### src/rtl/mdu_iter.sv
// ---------------------------------------------------------------------------
// mdu_iter: iterative multiply/divide unit that owns the HI/LO register pair.
//
// Multiplies use radix-2 shift-add and divides use restoring division. Both
// retire one bit per cycle and take WIDTH busy cycles. Moves to and from
// HI/LO complete in a single cycle.
//
// Ports
//   clk     in   rising-edge clock
//   rst_n   in   synchronous active-low reset
//   start   in   launch or execute `op` this cycle (ignored while busy)
//   op      in   0 MULT, 1 MULTU, 2 DIV, 3 DIVU, 4 MTHI, 5 MTLO, 6 MFHI, 7 MFLO
//   a       in   rs operand
//   b       in   rt operand
//   cancel  in   pipeline flush; aborts an in-flight multiply/divide
//   busy    out  high while a multiply or divide is iterating
//   done    out  one-cycle pulse after HI/LO are written by a multiply/divide
//   hi      out  HI register
//   lo      out  LO register
//   rdata   out  combinational read data: hi for MFHI, lo for MFLO, else 0
// ---------------------------------------------------------------------------
module mdu_iter #(
    parameter int WIDTH = 32,
    parameter int CNT_W = 5
) (
    input  logic             clk,
    input  logic             rst_n,
    input  logic             start,
    input  logic [2:0]       op,
    input  logic [WIDTH-1:0] a,
    input  logic [WIDTH-1:0] b,
    input  logic             cancel,
    output logic             busy,
    output logic             done,
    output logic [WIDTH-1:0] hi,
    output logic [WIDTH-1:0] lo,
    output logic [WIDTH-1:0] rdata
);

    typedef enum logic [1:0] {
        S_IDLE = 2'd0,
        S_RUN  = 2'd1,
        S_DONE = 2'd2
    } state_t;

    localparam logic [2:0] OP_MULT  = 3'd0;
    localparam logic [2:0] OP_MULTU = 3'd1;
    localparam logic [2:0] OP_DIV   = 3'd2;
    localparam logic [2:0] OP_DIVU  = 3'd3;
    localparam logic [2:0] OP_MTHI  = 3'd4;
    localparam logic [2:0] OP_MTLO  = 3'd5;
    localparam logic [2:0] OP_MFHI  = 3'd6;
    localparam logic [2:0] OP_MFLO  = 3'd7;

    localparam logic [CNT_W-1:0] LAST_STEP = CNT_W'(WIDTH - 1);

    // -----------------------------------------------------------------------
    // State
    // -----------------------------------------------------------------------
    state_t             state;
    logic [CNT_W-1:0]   cnt;
    // Multiply: upper half is the running partial product, lower half holds
    // the not-yet-consumed multiplier bits.
    // Divide: lower half holds the dividend shifting out at the top while
    // quotient bits shift in at the bottom; upper half stays zero.
    logic [2*WIDTH-1:0] acc;
    logic [WIDTH:0]     rem;        // partial remainder for divide
    logic [WIDTH-1:0]   opb;        // multiplicand or divisor magnitude
    logic               is_div;
    logic               neg_q;      // negate product / quotient at the end
    logic               neg_r;      // negate remainder at the end
    logic               div_zero;   // divisor was zero

    // -----------------------------------------------------------------------
    // Launch decode: magnitudes and result signs for the signed ops
    // -----------------------------------------------------------------------
    logic             op_signed;
    logic             op_is_div;
    logic             op_is_arith;
    logic             accept;
    logic [WIDTH-1:0] a_mag;
    logic [WIDTH-1:0] b_mag;

    // NOTE: every signal driven from always_comb gets a default first so no
    // path leaves it unassigned; an unassigned path infers a latch.
    always_comb begin
        op_signed   = 1'b0;
        op_is_div   = 1'b0;
        op_is_arith = 1'b0;
        case (op)
            OP_MULT:  begin op_is_arith = 1'b1; op_signed = 1'b1; end
            OP_MULTU: begin op_is_arith = 1'b1; end
            OP_DIV:   begin op_is_arith = 1'b1; op_signed = 1'b1; op_is_div = 1'b1; end
            OP_DIVU:  begin op_is_arith = 1'b1; op_is_div = 1'b1; end
            default:  begin op_is_arith = 1'b0; end
        endcase

        a_mag = (op_signed && a[WIDTH-1]) ? -a : a;
        b_mag = (op_signed && b[WIDTH-1]) ? -b : b;

        // cancel outranks a start presented in the same cycle
        accept = start && !cancel && (state != S_RUN);
    end

    // -----------------------------------------------------------------------
    // One iteration step plus the sign fix-up of its result. The fix-up is
    // taken from the step outputs so the last step and the HI/LO write share
    // one edge.
    // -----------------------------------------------------------------------
    logic [WIDTH:0]     mul_sum;
    logic [2*WIDTH-1:0] mul_next;
    logic [WIDTH:0]     rem_shift;
    logic [WIDTH:0]     rem_next;
    logic               q_bit;
    logic [WIDTH-1:0]   quo_next;
    logic [2*WIDTH-1:0] prod_fix;
    logic [WIDTH-1:0]   quo_fix;
    logic [WIDTH-1:0]   rem_fix;

    always_comb begin
        // Shift-add: add the multiplicand into the upper half when the
        // current multiplier bit is set, then shift right with the carry.
        mul_sum  = {1'b0, acc[2*WIDTH-1:WIDTH]} + (acc[0] ? {1'b0, opb} : '0);
        mul_next = {mul_sum, acc[WIDTH-1:1]};

        // Restoring divide: bring down the next dividend bit, subtract only
        // when the divisor fits. A zero divisor always fits, which yields an
        // all-ones quotient and leaves the dividend in the remainder.
        rem_shift = {rem[WIDTH-1:0], acc[WIDTH-1]};
        if (rem_shift >= {1'b0, opb}) begin
            rem_next = rem_shift - {1'b0, opb};
            q_bit    = 1'b1;
        end else begin
            rem_next = rem_shift;
            q_bit    = 1'b0;
        end
        quo_next = {acc[WIDTH-2:0], q_bit};

        prod_fix = neg_q ? -mul_next : mul_next;
        // Divide by zero reports an all-ones quotient regardless of sign;
        // the remainder fix-up restores the original signed dividend.
        quo_fix  = div_zero ? '1 : (neg_q ? -quo_next : quo_next);
        rem_fix  = neg_r ? -rem_next[WIDTH-1:0] : rem_next[WIDTH-1:0];
    end

    // -----------------------------------------------------------------------
    // Control FSM and datapath registers
    // -----------------------------------------------------------------------
    // NOTE: all sequential state uses non-blocking assignments so every flop
    // samples pre-edge values regardless of statement order.
    always_ff @(posedge clk) begin
        if (!rst_n) begin
            state    <= S_IDLE;
            busy     <= 1'b0;
            done     <= 1'b0;
            cnt      <= '0;
            acc      <= '0;
            rem      <= '0;
            opb      <= '0;
            is_div   <= 1'b0;
            neg_q    <= 1'b0;
            neg_r    <= 1'b0;
            div_zero <= 1'b0;
            hi       <= '0;
            lo       <= '0;
        end else if (state == S_RUN) begin
            if (cancel) begin
                // Abandon the operation; HI/LO keep their old contents.
                state <= S_IDLE;
                busy  <= 1'b0;
            end else begin
                if (is_div) begin
                    acc <= {{WIDTH{1'b0}}, quo_next};
                    rem <= rem_next;
                end else begin
                    acc <= mul_next;
                end

                if (cnt == LAST_STEP) begin
                    if (is_div) begin
                        hi <= rem_fix;
                        lo <= quo_fix;
                    end else begin
                        hi <= prod_fix[2*WIDTH-1:WIDTH];
                        lo <= prod_fix[WIDTH-1:0];
                    end
                    state <= S_DONE;
                    busy  <= 1'b0;
                    done  <= 1'b1;
                end else begin
                    cnt <= cnt + 1'b1;
                end
            end
        end else begin
            // IDLE or DONE: DONE always expires after one cycle.
            state <= S_IDLE;
            done  <= 1'b0;
            if (accept) begin
                if (op_is_arith) begin
                    acc      <= {{WIDTH{1'b0}}, a_mag};
                    rem      <= '0;
                    opb      <= b_mag;
                    is_div   <= op_is_div;
                    neg_q    <= op_signed && (a[WIDTH-1] ^ b[WIDTH-1]);
                    neg_r    <= op_signed && op_is_div && a[WIDTH-1];
                    div_zero <= op_is_div && (b == '0);
                    cnt      <= '0;
                    state    <= S_RUN;
                    busy     <= 1'b1;
                end else if (op == OP_MTHI) begin
                    hi <= a;
                end else if (op == OP_MTLO) begin
                    lo <= a;
                end
                // MFHI/MFLO only read through rdata.
            end
        end
    end

    // -----------------------------------------------------------------------
    // Read port: same-cycle view of HI/LO, so a read in DONE sees the result
    // -----------------------------------------------------------------------
    always_comb begin
        rdata = '0;
        if (op == OP_MFHI) begin
            rdata = hi;
        end else if (op == OP_MFLO) begin
            rdata = lo;
        end
    end

endmodule
### config.mk
export PLATFORM = ihp-sg13g2
export DESIGN_NAME = mdu_iter
export DESIGN_NICKNAME = d
export VERILOG_FILES = /design/src/rtl/mdu_iter.sv
export SDC_FILE = /design/constraint.sdc
export NUM_CORES = 1
export LEC_CHECK = 0
export BUFFER_PORTS_ARGS = -buffer_cell sg13g2_buf_2
export CAP_MARGIN = 20
export CELL_PAD_IN_SITES_DETAIL_PLACEMENT = 0
export CELL_PAD_IN_SITES_GLOBAL_PLACEMENT = 1
export CORE_UTILIZATION = 43
export CTS_BUF_LIST = sg13g2_buf_4 sg13g2_buf_8 sg13g2_buf_16
export CTS_CLUSTER_SIZE = 6
export DETAILED_ROUTE_END_ITERATION = 12
export GPL_ROUTABILITY_DRIVEN = 0
export PLACE_DENSITY_LB_ADDON = 0.1
export SYNTH_ARGS = -nofsm -noshare
export SYNTH_HDL_FRONTEND = slang
export SYNTH_SLANG_ARGS = --single-unit
### constraint.sdc
create_clock -name clk -period 3.2 [get_ports clk]
set_input_delay 0 -clock clk [delete_from_list [all_inputs] [get_ports clk]]
set_output_delay 0 -clock clk [all_outputs]
set_load 0.05 [all_outputs]
### ihp-sg13g2_excerpts/config.mk
# From ihp-sg13g2/config.mk (excerpt)
# A value set with ?= is a default, which the design's own settings replace.
export DONT_USE_CELLS += \
sg13g2_lgcp_1 \
sg13g2_sighold \
sg13g2_slgcp_1 \
sg13g2_dfrbp_2
export CORE_MARGIN ?= 17.5
export PLACE_DENSITY ?= 0.65
export MIN_ROUTING_LAYER    ?= Metal2
export MAX_ROUTING_LAYER    ?= Metal5
### ihp-sg13g2_excerpts/tech.lef
# From ihp-sg13g2/lef/sg13g2_tech.lef (excerpt)
LAYER Metal2
  TYPE ROUTING ;
  DIRECTION VERTICAL ;
  PITCH 0.48 ;
  WIDTH 0.20 ;
END Metal2
LAYER Metal3
  TYPE ROUTING ;
  DIRECTION HORIZONTAL ;
  PITCH 0.42 ;
  WIDTH 0.20 ;
END Metal3
LAYER Metal4
  TYPE ROUTING ;
  DIRECTION VERTICAL ;
  PITCH 0.48 ;
  WIDTH 0.20 ;
END Metal4
LAYER Metal5
  TYPE ROUTING ;
  DIRECTION HORIZONTAL ;
  PITCH 0.42 ;
  WIDTH 0.20 ;
END Metal5
# From ihp-sg13g2/lef/sg13g2_stdcell.lef (excerpt)
SITE CoreSite
  CLASS CORE ;
  SIZE 0.48 BY 3.78 ;
END CoreSite
### ihp-sg13g2_excerpts/setRC.tcl
# From ihp-sg13g2/setRC.tcl (excerpt)
# kohm/um and pF/um, for estimates until the routed wires are extracted.
set_layer_rc -layer Metal2 -resistance 2.53519E-03 -capacitance 1.69121E-04
set_layer_rc -layer Metal3 -resistance 1.54329E-03 -capacitance 1.82832E-04
set_layer_rc -layer Metal4 -resistance 6.31424E-04 -capacitance 1.66454E-04
set_layer_rc -layer Metal5 -resistance 6.84051E-04 -capacitance 8.57431E-05
set_wire_rc -signal -resistance 2.07259E-03 -capacitance 1.73072E-04
set_wire_rc -clock -resistance 2.48603E-03 -capacitance 1.44812E-04
### ihp-sg13g2_excerpts/cells.lib
/* Excerpt of the cell library that the flow read, with its values unchanged. It holds, for a
   selection of cell families, the type with the most total area after synthesis of the first run.
   Some cells of the worst setup path after synthesis of the first run are included. Delay tables
   are given for some arcs of that path. Where several tables fit an arc's edges, the slowest sets
   its delay; tables that set no delay on this path are left out. Further tables are examples, with
   their first few index points only. Other cells, attributes and tables are omitted. */
/* ihp-sg13g2/lib/sg13g2_stdcell_typ_1p20V_25C.lib */
library (sg13g2_stdcell_typ_1p20V_25C) {
  delay_model : table_lookup;
  capacitive_load_unit (1,pf);
  leakage_power_unit : "1pW";
  time_unit : "1ns";
  voltage_unit : "1V";
  input_threshold_pct_fall : 50;
  input_threshold_pct_rise : 50;
  nom_temperature : 25;
  nom_voltage : 1.2;
  output_threshold_pct_fall : 50;
  output_threshold_pct_rise : 50;
  slew_lower_threshold_pct_fall : 20;
  slew_lower_threshold_pct_rise : 20;
  slew_upper_threshold_pct_fall : 80;
  slew_upper_threshold_pct_rise : 80;
  operating_conditions (sg13g2_stdcell_typ_1p20V_25C) {
    process : 1;
    temperature : 25;
    voltage : 1.2;
  }
  lu_table_template (TIMING_DELAY_7x7ds1) {
    variable_1 : input_net_transition;
    variable_2 : total_output_net_capacitance;
  }
  power_lut_template (passive_POWER_7x1ds1) {
    variable_1 : input_transition_time;
  }
  cell (sg13g2_a221oi_1) {
    area : 14.5152;
    pin (Y) {
      direction : "output";
      function : "!((A1*A2)+(B1*B2)+C1)";
      timing () {
        related_pin : "B1";
        timing_sense : negative_unate;
        timing_type : combinational;
        when : "(A1 * !A2 * B2 * !C1)";
        cell_rise (TIMING_DELAY_7x7ds1) {
          index_1 ("0.0186, 0.0966, 0.174, 0.3294, 0.6408, 1.263, 2.5074");
          index_2 ("0.001, 0.0234, 0.039, 0.0648, 0.108, 0.18, 0.3");
          values ( \
            "0.0954356, 0.296232, 0.433787, 0.660945, 1.04095, 1.67418, 2.72955", \
            "0.122105, 0.32595, 0.464102, 0.691878, 1.0722, 1.70558, 2.76193", \
            "0.141586, 0.351917, 0.490416, 0.718543, 1.0994, 1.73289, 2.78956", \
            "0.169938, 0.40228, 0.54362, 0.772564, 1.15366, 1.78748, 2.84372", \
            "0.207464, 0.48954, 0.64349, 0.881386, 1.26593, 1.90095, 2.95675", \
            "0.254606, 0.618826, 0.801697, 1.06937, 1.4767, 2.12261, 3.17955", \
            "0.323366, 0.80188, 1.03714, 1.36095, 1.83484, 2.5348, 3.6255" \
          );
        }
      }
    }
    pin (A1) {
      direction : "input";
      capacitance : 0.00296655;
      rise_capacitance : 0.00294125;
      fall_capacitance : 0.00299185;
    }
    pin (A2) {
      direction : "input";
      capacitance : 0.00300247;
      rise_capacitance : 0.00305076;
      fall_capacitance : 0.00295419;
    }
    pin (B1) {
      direction : "input";
      capacitance : 0.00292453;
      rise_capacitance : 0.00291621;
      fall_capacitance : 0.00293285;
    }
    pin (B2) {
      direction : "input";
      capacitance : 0.00302059;
      rise_capacitance : 0.00308525;
      fall_capacitance : 0.00295594;
    }
    pin (C1) {
      direction : "input";
      capacitance : 0.0028559;
      rise_capacitance : 0.00293337;
      fall_capacitance : 0.00277843;
    }
  }
  cell (sg13g2_buf_1) {
    area : 7.2576;
    cell_leakage_power : 110.317;
    pin (X) {
      direction : "output";
      function : "A";
    }
    pin (A) {
      direction : "input";
      capacitance : 0.00226339;
      rise_capacitance : 0.00229273;
      fall_capacitance : 0.00223405;
    }
  }
  cell (sg13g2_dfrbpq_1) {
    area : 48.9888;
    cell_leakage_power : 510.516;
    pin (Q) {
      direction : "output";
      function : "IQ";
    }
    pin (CLK) {
      direction : "input";
      capacitance : 0.00276968;
      rise_capacitance : 0.00296935;
      fall_capacitance : 0.00253673;
      internal_power () {
        rise_power (passive_POWER_7x1ds1) {
          index_1 ("0.0186, 0.0966, 0.174");
          values ( \
            "0.0110468, 0.0106605, 0.0106869" \
          );
        }
      }
    }
    pin (D) {
      direction : "input";
      capacitance : 0.00141962;
      rise_capacitance : 0.00140953;
      fall_capacitance : 0.00142972;
    }
    pin (RESET_B) {
      direction : "input";
      capacitance : 0.00508666;
      rise_capacitance : 0.00509659;
      fall_capacitance : 0.00507838;
    }
    ff (IQ,IQN) {
      clear : "RESET_B'";
      clocked_on : "CLK";
      next_state : "D";
    }
  }
  cell (sg13g2_nor2_1) {
    area : 7.2576;
    cell_leakage_power : 82.9235;
    pin (Y) {
      direction : "output";
      function : "!(A+B)";
    }
    pin (A) {
      direction : "input";
      capacitance : 0.00304068;
      rise_capacitance : 0.00301218;
      fall_capacitance : 0.00306918;
    }
    pin (B) {
      direction : "input";
      capacitance : 0.00291906;
      rise_capacitance : 0.00299277;
      fall_capacitance : 0.00284534;
    }
  }
  cell (sg13g2_o21ai_1) {
    area : 9.072;
    pin (Y) {
      direction : "output";
      function : "!((A1+A2)*B1)";
      timing () {
        related_pin : "A2";
        timing_sense : negative_unate;
        timing_type : combinational;
        cell_rise (TIMING_DELAY_7x7ds1) {
          index_1 ("0.0186, 0.0966, 0.174, 0.3294, 0.6408, 1.263, 2.5074");
          index_2 ("0.001, 0.0234, 0.039, 0.0648, 0.108, 0.18, 0.3");
          values ( \
            "0.0584838, 0.216364, 0.323736, 0.501108, 0.797254, 1.29094, 2.11355", \
            "0.0878974, 0.251992, 0.359716, 0.537206, 0.834034, 1.32767, 2.1505", \
            "0.108542, 0.286795, 0.394957, 0.572486, 0.869307, 1.3633, 2.186", \
            "0.138326, 0.351492, 0.466028, 0.646014, 0.942668, 1.43697, 2.25916", \
            "0.182284, 0.454787, 0.590403, 0.787454, 1.09313, 1.58775, 2.4096", \
            "0.246029, 0.602823, 0.773941, 1.01491, 1.36082, 1.8818, 2.7062", \
            "0.341258, 0.812032, 1.03885, 1.34698, 1.78162, 2.39048, 3.28783" \
          );
        }
      }
    }
    pin (A1) {
      direction : "input";
      capacitance : 0.00337155;
      rise_capacitance : 0.00346418;
      fall_capacitance : 0.00327892;
    }
    pin (A2) {
      direction : "input";
      capacitance : 0.0033406;
      rise_capacitance : 0.00352754;
      fall_capacitance : 0.00315366;
    }
    pin (B1) {
      direction : "input";
      capacitance : 0.00320963;
      rise_capacitance : 0.00329962;
      fall_capacitance : 0.00311964;
    }
  }
  cell (sg13g2_xnor2_1) {
    area : 14.5152;
    cell_leakage_power : 194.767;
    pin (Y) {
      direction : "output";
      function : "!(A^B)";
    }
    pin (A) {
      direction : "input";
      capacitance : 0.00562179;
      rise_capacitance : 0.00565498;
      fall_capacitance : 0.0055886;
    }
    pin (B) {
      direction : "input";
      capacitance : 0.00508831;
      rise_capacitance : 0.00510961;
      fall_capacitance : 0.00506701;
    }
  }
}
Word-level counts from Yosys, hierarchy flattened:

Cells that the tools add are included.

* bits of input ports: 71
* register bits: 205
* logic and storage cells: 123

* bitwise gates (word level): 3
* equality and inequality tests: 17
* $lt $le $gt $ge: 1
* reductions and logical operators: 27
* $add $sub $neg: 8
* muxes and demuxes: 54

Operators with widths (number)
* two-way mux 32 bit: 29
* two-way mux 64 bit: 6
* negation 32 bit: 4
* negation 64 bit: 1
* adder 32 x 32 -> 33 bit: 1
* >= comparator 33 x 32 -> 1 bit: 1
* zero test 32 bit: 1
* subtractor 32 bit: 1
* two-way mux 5 bit: 5
* == test 3 bit, second input constant: 4
* two-way mux 1 bit: 11
* AND reduction 3 bit: 3
* logical AND 1 bit: 8
* inequality test 2 bit, second input constant: 4
* AND reduction 4 bit: 2
* nonzero test 2 bit: 4
* == test 3 x 2 -> 1 bit, second input constant: 2
* two-way mux 2 bit: 3
* inequality test 2 x 1 -> 1 bit, second input constant: 3
* AND reduction 6 bit: 1
* adder 5 x 1 -> 5 bit, second input constant: 1
* == test 5 bit, second input constant: 1
* AND reduction 5 bit: 1
* AND reduction 2 bit: 2
* other kinds (9): 11

Logic depth before layout (Yosys ltp):

Gate-level depths: netlist of the first run.

* word-level depth: 9
* depth in mapped cells: 28
* mapped depth without buffers: 18

Worst setup path before layout of the first run:

No wires, ideal clock.

* path kind: register to register
* start: reg acc[1]
* end: reg hi[31]
* path slack: 2 ps
* data arrival time: 3075 ps
* setup time: 123 ps
* cell stages (with the launch flop): 26
* cell sequence: dfrbpq_1 buf_16 or4_1 buf_4 nand2b_2 nor3_2 nand3b_1 buf_4 nor3_2 nand4_1 buf_4 or4_1 buf_4 or3_1 o21ai_1 buf_2 nand4_1 a221oi_1 buf_4 nand3_1 o21ai_1 nand3_1 and3_1 or4_1 o21ai_1 o21ai_1

* word-level cells in the longest chain between the ends: 6

Ends and longest elaborated chain
* start: declaration: RTL line 66 `logic [2*WIDTH-1:0] acc;`
* start signal: assignment: RTL line 173 `acc <= {{WIDTH{1'b0}}, quo_next};`
* start signal: assignment: RTL line 176 `acc <= mul_next;`
* start signal: assignment: RTL line 200 `acc <= {{WIDTH{1'b0}}, a_mag};`
* negation 64 bit: RTL line 139 `prod_fix = neg_q ? -mul_next : mul_next;`
* two-way mux 64 bit: RTL line 139
* two-way mux 32 bit: RTL line 180 `if (is_div) begin`
* two-way mux 32 bit: RTL line 179 `if (cnt == LAST_STEP) begin`
* two-way mux 32 bit: RTL line 167 `if (cancel) begin`
* two-way mux 32 bit: RTL line 166 `end else if (state == S_RUN) begin`
* end signal: assignment: RTL line 181 `hi <= rem_fix;`
* end signal: assignment: RTL line 184 `hi <= prod_fix[2*WIDTH-1:WIDTH];`
* end: declaration: RTL line 35 `output logic [WIDTH-1:0] hi,`

No other way between the ends. The select of a mux whose other input is x is not followed.
A chain may end at the register's enable or synchronous reset.

Final worst setup path of the first run:

* start: reg acc[4]
* end: reg hi[28]

The elaborated chain is that of the path after synthesis.

Cells and area after synthesis of the first run, for the excerpt's cell types:

Instances and area
* dfrbpq_1: number 205, total area 10042.7 um2
* nor2_1: number 395, total area 2866.8 um2
* xnor2_1: number 181, total area 2627.3 um2
* buf_1: number 303, total area 2199.1 um2
* o21ai_1: number 233, total area 2113.8 um2
* a221oi_1: number 78, total area 1132.2 um2
* other types (33): number 1565, total area 15376.8 um2
* total: number 2960, total area 36358.5 um2

Cell delays on the worst setup path before layout of the first run:

No wires, ideal clock.

* path kind: register to register
* clock arrival at the launching flip-flop: 0.0000 ns

Arcs
* dfrbpq_1: timing arc CLK->Q, edge in and out rise->fall, input slew 0.0000 ns, fanout 1, output load 0.0168 pF, arc delay 0.1839 ns
* buf_16: timing arc A->X, edge in and out fall->fall, input slew 0.0597 ns, fanout 7, output load 0.0225 pF, arc delay 0.0865 ns
* or4_1: timing arc A->X, edge in and out fall->fall, input slew 0.0216 ns, fanout 1, output load 0.0036 pF, arc delay 0.1972 ns
* buf_4: timing arc A->X, edge in and out fall->fall, input slew 0.0438 ns, fanout 4, output load 0.0110 pF, arc delay 0.0815 ns
* nand2b_2: timing arc A_N->Y, edge in and out fall->fall, input slew 0.0245 ns, fanout 3, output load 0.0114 pF, arc delay 0.1108 ns
* nor3_2: timing arc C->Y, edge in and out fall->rise, input slew 0.0622 ns, fanout 3, output load 0.0085 pF, arc delay 0.0938 ns
* nand3b_1: timing arc B->Y, edge in and out rise->fall, input slew 0.0950 ns, fanout 1, output load 0.0036 pF, arc delay 0.0970 ns
* buf_4: timing arc A->X, edge in and out fall->fall, input slew 0.0643 ns, fanout 4, output load 0.0147 pF, arc delay 0.0939 ns
* nor3_2: timing arc A->Y, edge in and out fall->rise, input slew 0.0278 ns, fanout 4, output load 0.0118 pF, arc delay 0.1211 ns
* nand4_1: timing arc A->Y, edge in and out rise->fall, input slew 0.1204 ns, fanout 1, output load 0.0036 pF, arc delay 0.1106 ns
* buf_4: timing arc A->X, edge in and out fall->fall, input slew 0.0919 ns, fanout 4, output load 0.0111 pF, arc delay 0.1047 ns
* or4_1: timing arc D->X, edge in and out fall->fall, input slew 0.0262 ns, fanout 1, output load 0.0036 pF, arc delay 0.1531 ns
* [... 2 more ...]
* o21ai_1: timing arc A2->Y, edge in and out fall->rise, input slew 0.0350 ns, fanout 1, output load 0.0027 pF, arc delay 0.0765 ns
* buf_2: timing arc A->X, edge in and out rise->rise, input slew 0.0656 ns, fanout 4, output load 0.0110 pF, arc delay 0.0941 ns
* nand4_1: timing arc A->Y, edge in and out rise->fall, input slew 0.0362 ns, fanout 3, output load 0.0080 pF, arc delay 0.1196 ns
* a221oi_1: timing arc B1->Y, edge in and out fall->rise, input slew 0.1366 ns, fanout 1, output load 0.0039 pF, arc delay 0.1586 ns
* buf_4: timing arc A->X, edge in and out rise->rise, input slew 0.1192 ns, fanout 6, output load 0.0174 pF, arc delay 0.1349 ns
* nand3_1: timing arc A->Y, edge in and out rise->fall, input slew 0.0389 ns, fanout 3, output load 0.0089 pF, arc delay 0.0994 ns
* o21ai_1: timing arc A2->Y, edge in and out fall->rise, input slew 0.1067 ns, fanout 3, output load 0.0118 pF, arc delay 0.1703 ns
* nand3_1: timing arc B->Y, edge in and out rise->fall, input slew 0.1582 ns, fanout 3, output load 0.0084 pF, arc delay 0.1445 ns
* and3_1: timing arc A->X, edge in and out fall->fall, input slew 0.1227 ns, fanout 1, output load 0.0024 pF, arc delay 0.1063 ns
* or4_1: timing arc C->X, edge in and out fall->fall, input slew 0.0230 ns, fanout 1, output load 0.0032 pF, arc delay 0.1760 ns
* o21ai_1: timing arc A2->Y, edge in and out fall->rise, input slew 0.0426 ns, fanout 1, output load 0.0033 pF, arc delay 0.0839 ns
* o21ai_1: timing arc B1->Y, edge in and out rise->fall, input slew 0.0727 ns, fanout 1, output load 0.0014 pF, arc delay 0.0470 ns

* data arrival time: 3.0752 ns
* data required time: 3.0774 ns
* path slack: 0.0021 ns

==> results.sh, run 1 <==
export IMPL_outcome="finished, violations left"
export IMPL_violations="negative setup slack"
export IMPL_r2r_end="hi[28]$_SDFFE_PN0P_"
export IMPL_yosys_most_used_dff="dfrbpq_1"
export IMPL_tritoncts="done"
export IMPL_initial_core_util=0.436
export IMPL_period_share=1.04
export IMPL_overflow=0
export IMPL_holdPathStages=5
export IMPL_finClkSkew_ps=11.9
export IMPL_coreArea_um2=83400
export IMPL_dp_cells=3550
export IMPL_cts_sinks=205
export IMPL_grt_max_degree=9
export IMPL_critPathArrivalTime_ps=3470
export IMPL_ys_ff_latch=205
export IMPL_power_density_nw_per_um2=181
export IMPL_htreeDepth=3
export IMPL_ant_nets=0
export IMPL_total_power_mw=8.15
export IMPL_crit_path_start_kind="flip-flop"
export IMPL_numCtsBuffers=44
export IMPL_die_w_um=326
export IMPL_rows=76
export IMPL_worstSetupEndpointType="flip-flop"
export IMPL_viasPerCell=6.08
export IMPL_synth_top_area_frac=0.276
export IMPL_final_cell_mix="629 x buf_1, 388 x nor2_1, 289 x nand2_1"
export IMPL_grt_total_usage=0.127
export IMPL_clock_latency_ps=280
export IMPL_hold_ws_ps=69.9
export IMPL_nets=3800
export IMPL_required_ps=3360
export IMPL_drive_above_1_share=0.114
export IMPL_routedWlPerCell_um=28.2
export IMPL_r2r_start="acc[4]$_SDFFE_PN0P_"
export IMPL_dpl_hpwl_um=85200
export IMPL_final_common_cell="buf_1"
export IMPL_port_buffers=168
export IMPL_synth_area_um2=36400
export IMPL_syn_mean_instance_area_um2=12.3
export IMPL_r2r_cells=26
export IMPL_finalNonFillerCells=3734
export IMPL_fin_crit_ps=3310
export IMPL_die_y_um=326
export IMPL_synth_cells=2960
export IMPL_ios=169
export IMPL_synth_warnings=1
export IMPL_yosys_area_top_type="dfrbpq_1"
export IMPL_cp_max_fo=2
export IMPL_yosysSeqAreaShare=0.276
export IMPL_worst_hold_path_type="in2reg"
export IMPL_grt_pass1_vias=21934
export IMPL_timing_final_ws_setup_ps=-115
export IMPL_taps=0
export IMPL_clk_path_buf_depth=3
export IMPL_cts_root_buf="buf_16"
export IMPL_power_leakage_nw=2600
export IMPL_worstSetupPathType="reg2reg"
export IMPL_synth_area_leaders="dfrbpq_1 28%, nor2_1 7.9%, xnor2_1 7.2%, buf_1 6.0%, a21oi_1 6.0%"
export IMPL_worst_pin_slew_ps=641
export IMPL_final_hold_viol_count=0
export IMPL_worst_ir_drop_vdd_mv=11.3
export IMPL_clkTransAtPathRegs_ps=20
export IMPL_setup_viol=11
export IMPL_drv_fanout=0
export IMPL_wl_um=105000
export IMPL_crit_start="acc[4]$_SDFFE_PN0P_"
export IMPL_drtPass1Iterations=5
export IMPL_rsz0062_at_grt="true"
export IMPL_critPathCapture="hi[28]$_SDFFE_PN0P_"
export IMPL_r2r_slack_ps=-110
export IMPL_drt_initial_drc_count=1334
export IMPL_drv_cap=0
export IMPL_num_vias=22714
export IMPL_antenna_cells=0
export IMPL_relSlewSlack=0.744
export IMPL_die_area_um2=106000
export IMPL_drv_slew=0
export IMPL_drc=0
export IMPL_grt_pass1_wl_um=158000
export IMPL_tns_ps=-536
export IMPL_yosys_cell_types_count=39
export IMPL_antenna_found_initial=0
export IMPL_area_growth_pct=23.5
export IMPL_max_freq_ghz=0.302
-- sequential cells by signal (all words and copies together), names as in the netlist --
name / count
neg_r: 1
div_zero: 1
state: 2
busy: 1
cnt: 5
is_div: 1
done: 1
hi: 32
rem: 32
lo: 32
acc: 64
opb: 32
neg_q: 1
-- cell families (layout without fill, tap and decap cells) --
| logic type | count (synthesis) | after routing | share of synthesized area |
|---|---|---|---|
| AND/OR/NAND/NOR | 1212 | 1212 | 0.283 |
| multiplexers | 41 | 41 | 0.0205 |
| other | 1 | 205 | 0.000200 |
| buffers and inverters | 513 | 1083 | 0.109 |
| AO/OA/AOI/OAI | 701 | 701 | 0.197 |
| flip-flops | 205 | 205 | 0.276 |
| XOR/XNOR | 287 | 287 | 0.115 |
-- metal layers --
layer	up-vias	part of all wire	wire length (um)	global-route usage
Metal1	11417	-	-	-
Metal2	10499	0.50	52200	0.307
Metal3	792	0.45	47900	0.206
Metal4	6	0.049	5140	0.00316
Metal5	-	0.00029	31	0
-- cells in the mapped netlist (2+ instances only) --
master	number
nor2b_1	48
and2_1	37
or2_1	28
nand4_1	28
nor3_1	93
mux2_1	41
o21ai_1	233
inv_1	114
and4_1	9
buf_4	27
a221oi_1	78
nor4_2	2
buf_1	303
a21oi_2	2
nand2_1	298
nand3b_1	23
and3_1	22
nor4_1	39
buf_8	6
nor2_1	395
or4_1	18
nand2b_1	79
nand3_1	68
a21o_1	46
nor3_2	3
dfrbpq_1	205
xor2_1	106
buf_2	61
a22oi_1	103
a21oi_1	239
xnor2_1	181
or3_1	18
-- report_power, final --
part           switching (mW)  total [mW]  internal (mW)
logic                   0.773        1.32          0.546
registers              0.0357        3.58           3.55
clock network            1.02        3.25           2.23
-- critical path: stages (launching register included) --
cell and delay [ps]:
dfrbpq_1 170, or4_1 210, nand2b_2 120, nor3_2 90
buf_1 90, nand3b_1 130, nor3_2 170, nand4_1 140
buf_4 120, or4_1 180, or3_1 140, o21ai_1 90
buf_2 110, nand4_1 90, buf_2 110, a221oi_1 170
buf_2 130, nand3_1 80, buf_4 100, buf_1 80
buf_8 80, nor2_2 60, a21oi_2 60, xnor2_1 110
a221oi_1 180, o21ai_1 90, and2_1 80
-- area by class of cell --
cell class | instances | area, um2
repair buffers | 917 | 7630
clock inverters | 2 | 16.3
inverters | 115 | 633
fillers | 5071 | 38500
clock buffers | 49 | 2220
flip-flops and latches | 205 | 10100
multi-input cells | 2241 | 22800
tie cells | 205 | 1490
-- worst min path at each step --
stage               startpoint                    to
floorplan                b[28]  opb[28]$_SDFFE_PN0P_
global placement         rst_n   hi[28]$_SDFFE_PN0P_
detailed placement       rst_n   hi[28]$_SDFFE_PN0P_
CTS                      a[31]    neg_q$_SDFFE_PN0P_
global route             a[14]  acc[14]$_SDFFE_PN0P_
finish                    b[7]   opb[7]$_SDFFE_PN0P_
-- through the flow --
stage	utilization	cell area, um2	setup WS (ps)
floorplan	-	37800	2.14
global placement	0.488	40700	-213
detailed placement	0.488	40700	-210
CTS	0.531	44300	1.17
global route	0.538	44900	-334
finish	0.538	44900	-115
-- what timing repair did --
action	4_1_cts	5_1_grt
setup endpoints to repair	18	50
gates resized for setup	46	94
setup buffers	80	44
endpoints found under the hold margin	35	0
pin swaps	41	102
hold buffers	32	0
No activity file was read; power rests on OpenSTA's default activity.
==> inputs of run 2 (changes only) <==
SETUP_SLACK_MARGIN = 0.4   (was not set)
==> run 2 against run 1 <==
Against the previous run:
- the flow still finishes with violations (negative setup slack)
- sequential share of layout area fell by 0.30 points
- sequential cell count stayed put
- power about the same
- design area up 1.3%
- highest routed layer unchanged
- sequential power is essentially flat
- core utilization is 0.72 points higher
- register-to-register slack lost 20 ps
- combinational power hardly changed
- critical path depth is 9 higher
==> results.sh, run 2 (same netlist as run 1, synthesis figures left out) <==
export IMPL_period_share=1.04
export IMPL_dp_cells=3525
export IMPL_total_power_mw=8.15
export IMPL_fin_crit_ps=3340
export IMPL_violations="negative setup slack"
export IMPL_clock_latency_ps=280
export IMPL_worstSetupEndpointType="flip-flop"
export IMPL_overflow=0
export IMPL_die_w_um=326
export IMPL_numCtsBuffers=44
export IMPL_port_buffers=168
export IMPL_setup_viol=13
export IMPL_drv_slew=0
export IMPL_utilization=0.546
export IMPL_rsz0062_at_grt="true"
export IMPL_htreeDepth=3
export IMPL_nets=3824
export IMPL_cts_root_buf="buf_16"
export IMPL_grt_max_degree=9
export IMPL_drv_fanout=0
export IMPL_power_leakage_nw=2570
export IMPL_final_common_cell="buf_1"
export IMPL_clkTransAtPathRegs_ps=30
export IMPL_outcome="finished, violations left"
export IMPL_crit_path_start_kind="flip-flop"
export IMPL_finalNonFillerCells=3761
export IMPL_worst_pin_slew_ps=909
export IMPL_routedWlPerCell_um=28.1
export IMPL_taps=0
export IMPL_cts_sinks=205
export IMPL_hold_ws_ps=63.3
export IMPL_ios=169
export IMPL_die_y_um=326
export IMPL_drtPass1Iterations=5
export IMPL_ant_nets=0
export IMPL_dp_slack_ps=-152
export IMPL_relSlewSlack=0.637
export IMPL_tritoncts="done"
export IMPL_largest_register_ffs=64
export IMPL_timing_final_ws_setup_ps=-137
export IMPL_regMostFlops="acc"
export IMPL_grt_total_usage=0.127
export IMPL_cp_max_fo=3
export IMPL_slowest_delay_ps=200
export IMPL_critPathArrivalTime_ps=3480
export IMPL_grt_pass1_vias=22306
export IMPL_crit_slowest_cell="dfrbpq_2"
export IMPL_finClkSkew_ps=8.04
export IMPL_wl_um=106000
export IMPL_worst_hold_path_type="in2reg"
export IMPL_crit_path_frequent_cell="buf_1"
export IMPL_drt_initial_drc_count=1584
export IMPL_die_area_um2=106000
export IMPL_fillers=5019
export IMPL_drc=0
export IMPL_dpl_hpwl_um=84800
export IMPL_final_hold_viol_count=0
export IMPL_coreArea_um2=83400
export IMPL_viasPerCell=6.04
export IMPL_rows=76
export IMPL_antenna_cells=0
export IMPL_power_density_nw_per_um2=179
export IMPL_worst_ir_drop_vdd_mv=4.06
export IMPL_antenna_found_initial=0
export IMPL_drv_cap=0
export IMPL_grt_pass1_wl_um=158000
export IMPL_num_vias=22700
export IMPL_drive_above_1_share=0.132
export IMPL_max_freq_ghz=0.300
export IMPL_worstSetupPathType="reg2reg"
export IMPL_clk_path_buf_depth=3
export IMPL_area_growth_pct=25.2
export IMPL_initial_core_util=0.436
export IMPL_final_cell_mix="625 x buf_1, 374 x nor2_1, 268 x nand2_1"
export IMPL_required_ps=3350
==> run 2: final timing paths <==
check	start	slack, ps	to	cells past startpoint
worst max-delay path	opb[5]$_SDFFE_PN0P_	-140	hi[7]$_SDFFE_PN0P_	35
worst min-delay path	a[7]	60	lo[7]$_SDFFE_PN0P_	3
worst max register to register	opb[5]$_SDFFE_PN0P_	-140	hi[7]$_SDFFE_PN0P_	35
worst min register to register	hi[5]$_SDFFE_PN0P_	310	hi[5]$_SDFFE_PN0P_	2
==> run 2: area by class of cell <==
| type | instances | area, um2 | area share |
|---|---|---|---|
| flip-flops and latches | 205 | 10100 | 0.221 |
| multi-input cells | 2241 | 23100 | 0.507 |
| tie cells | 205 | 1490 | 0.0327 |
| clock buffers | 49 | 2220 | 0.0488 |
| clock inverters | 5 | 32.7 | 0.000718 |
| repair buffers | 941 | 7980 | 0.175 |
| inverters | 115 | 628 | 0.0138 |
==> run 2: critical path: cells and delay by family, from the launching register on <==
kind / cells / cell delay (ps)
XOR/XNOR: 1 / 150
buffers and inverters: 21 / 1540
flip-flops: 1 / 200
AO/OA/AOI/OAI: 6 / 620
AND/OR/NAND/NOR: 7 / 690
==> run 2: report_power, final <==
group	total, mW	switching, mW	internal, mW
logic	1.34	0.781	0.560
registers	3.58	0.0354	3.55
clock network	3.23	0.997	2.23
==> run 2: metrics by stage <==
stage,cell area [um2],TNS [ps]
floorplan,37900,0
global placement,40600,-297
detailed placement,40600,-880
CTS,44500,-24.6
global route,45500,-6520
finish,45500,-588
==> run 2: metal layers <==
metal | routed length, um | share of wire | global-route usage | vias to the layer above
Metal1 | - | - | - | 11489
Metal4 | 6030 | 0.057 | 0.00820 | 4
Metal3 | 47100 | 0.45 | 0.205 | 766
Metal5 | 42 | 0.00040 | 0 | -
Metal2 | 52600 | 0.50 | 0.304 | 10441
==> run 2: what timing repair did <==
action | CTS | global route
hold endpoints to repair | 35 | 0
setup buffers | 81 | 67
hold buffers | 34 | 0
gates resized for setup | 106 | 106
pin swaps | 118 | 128
endpoints found under the setup margin | 65 | 70
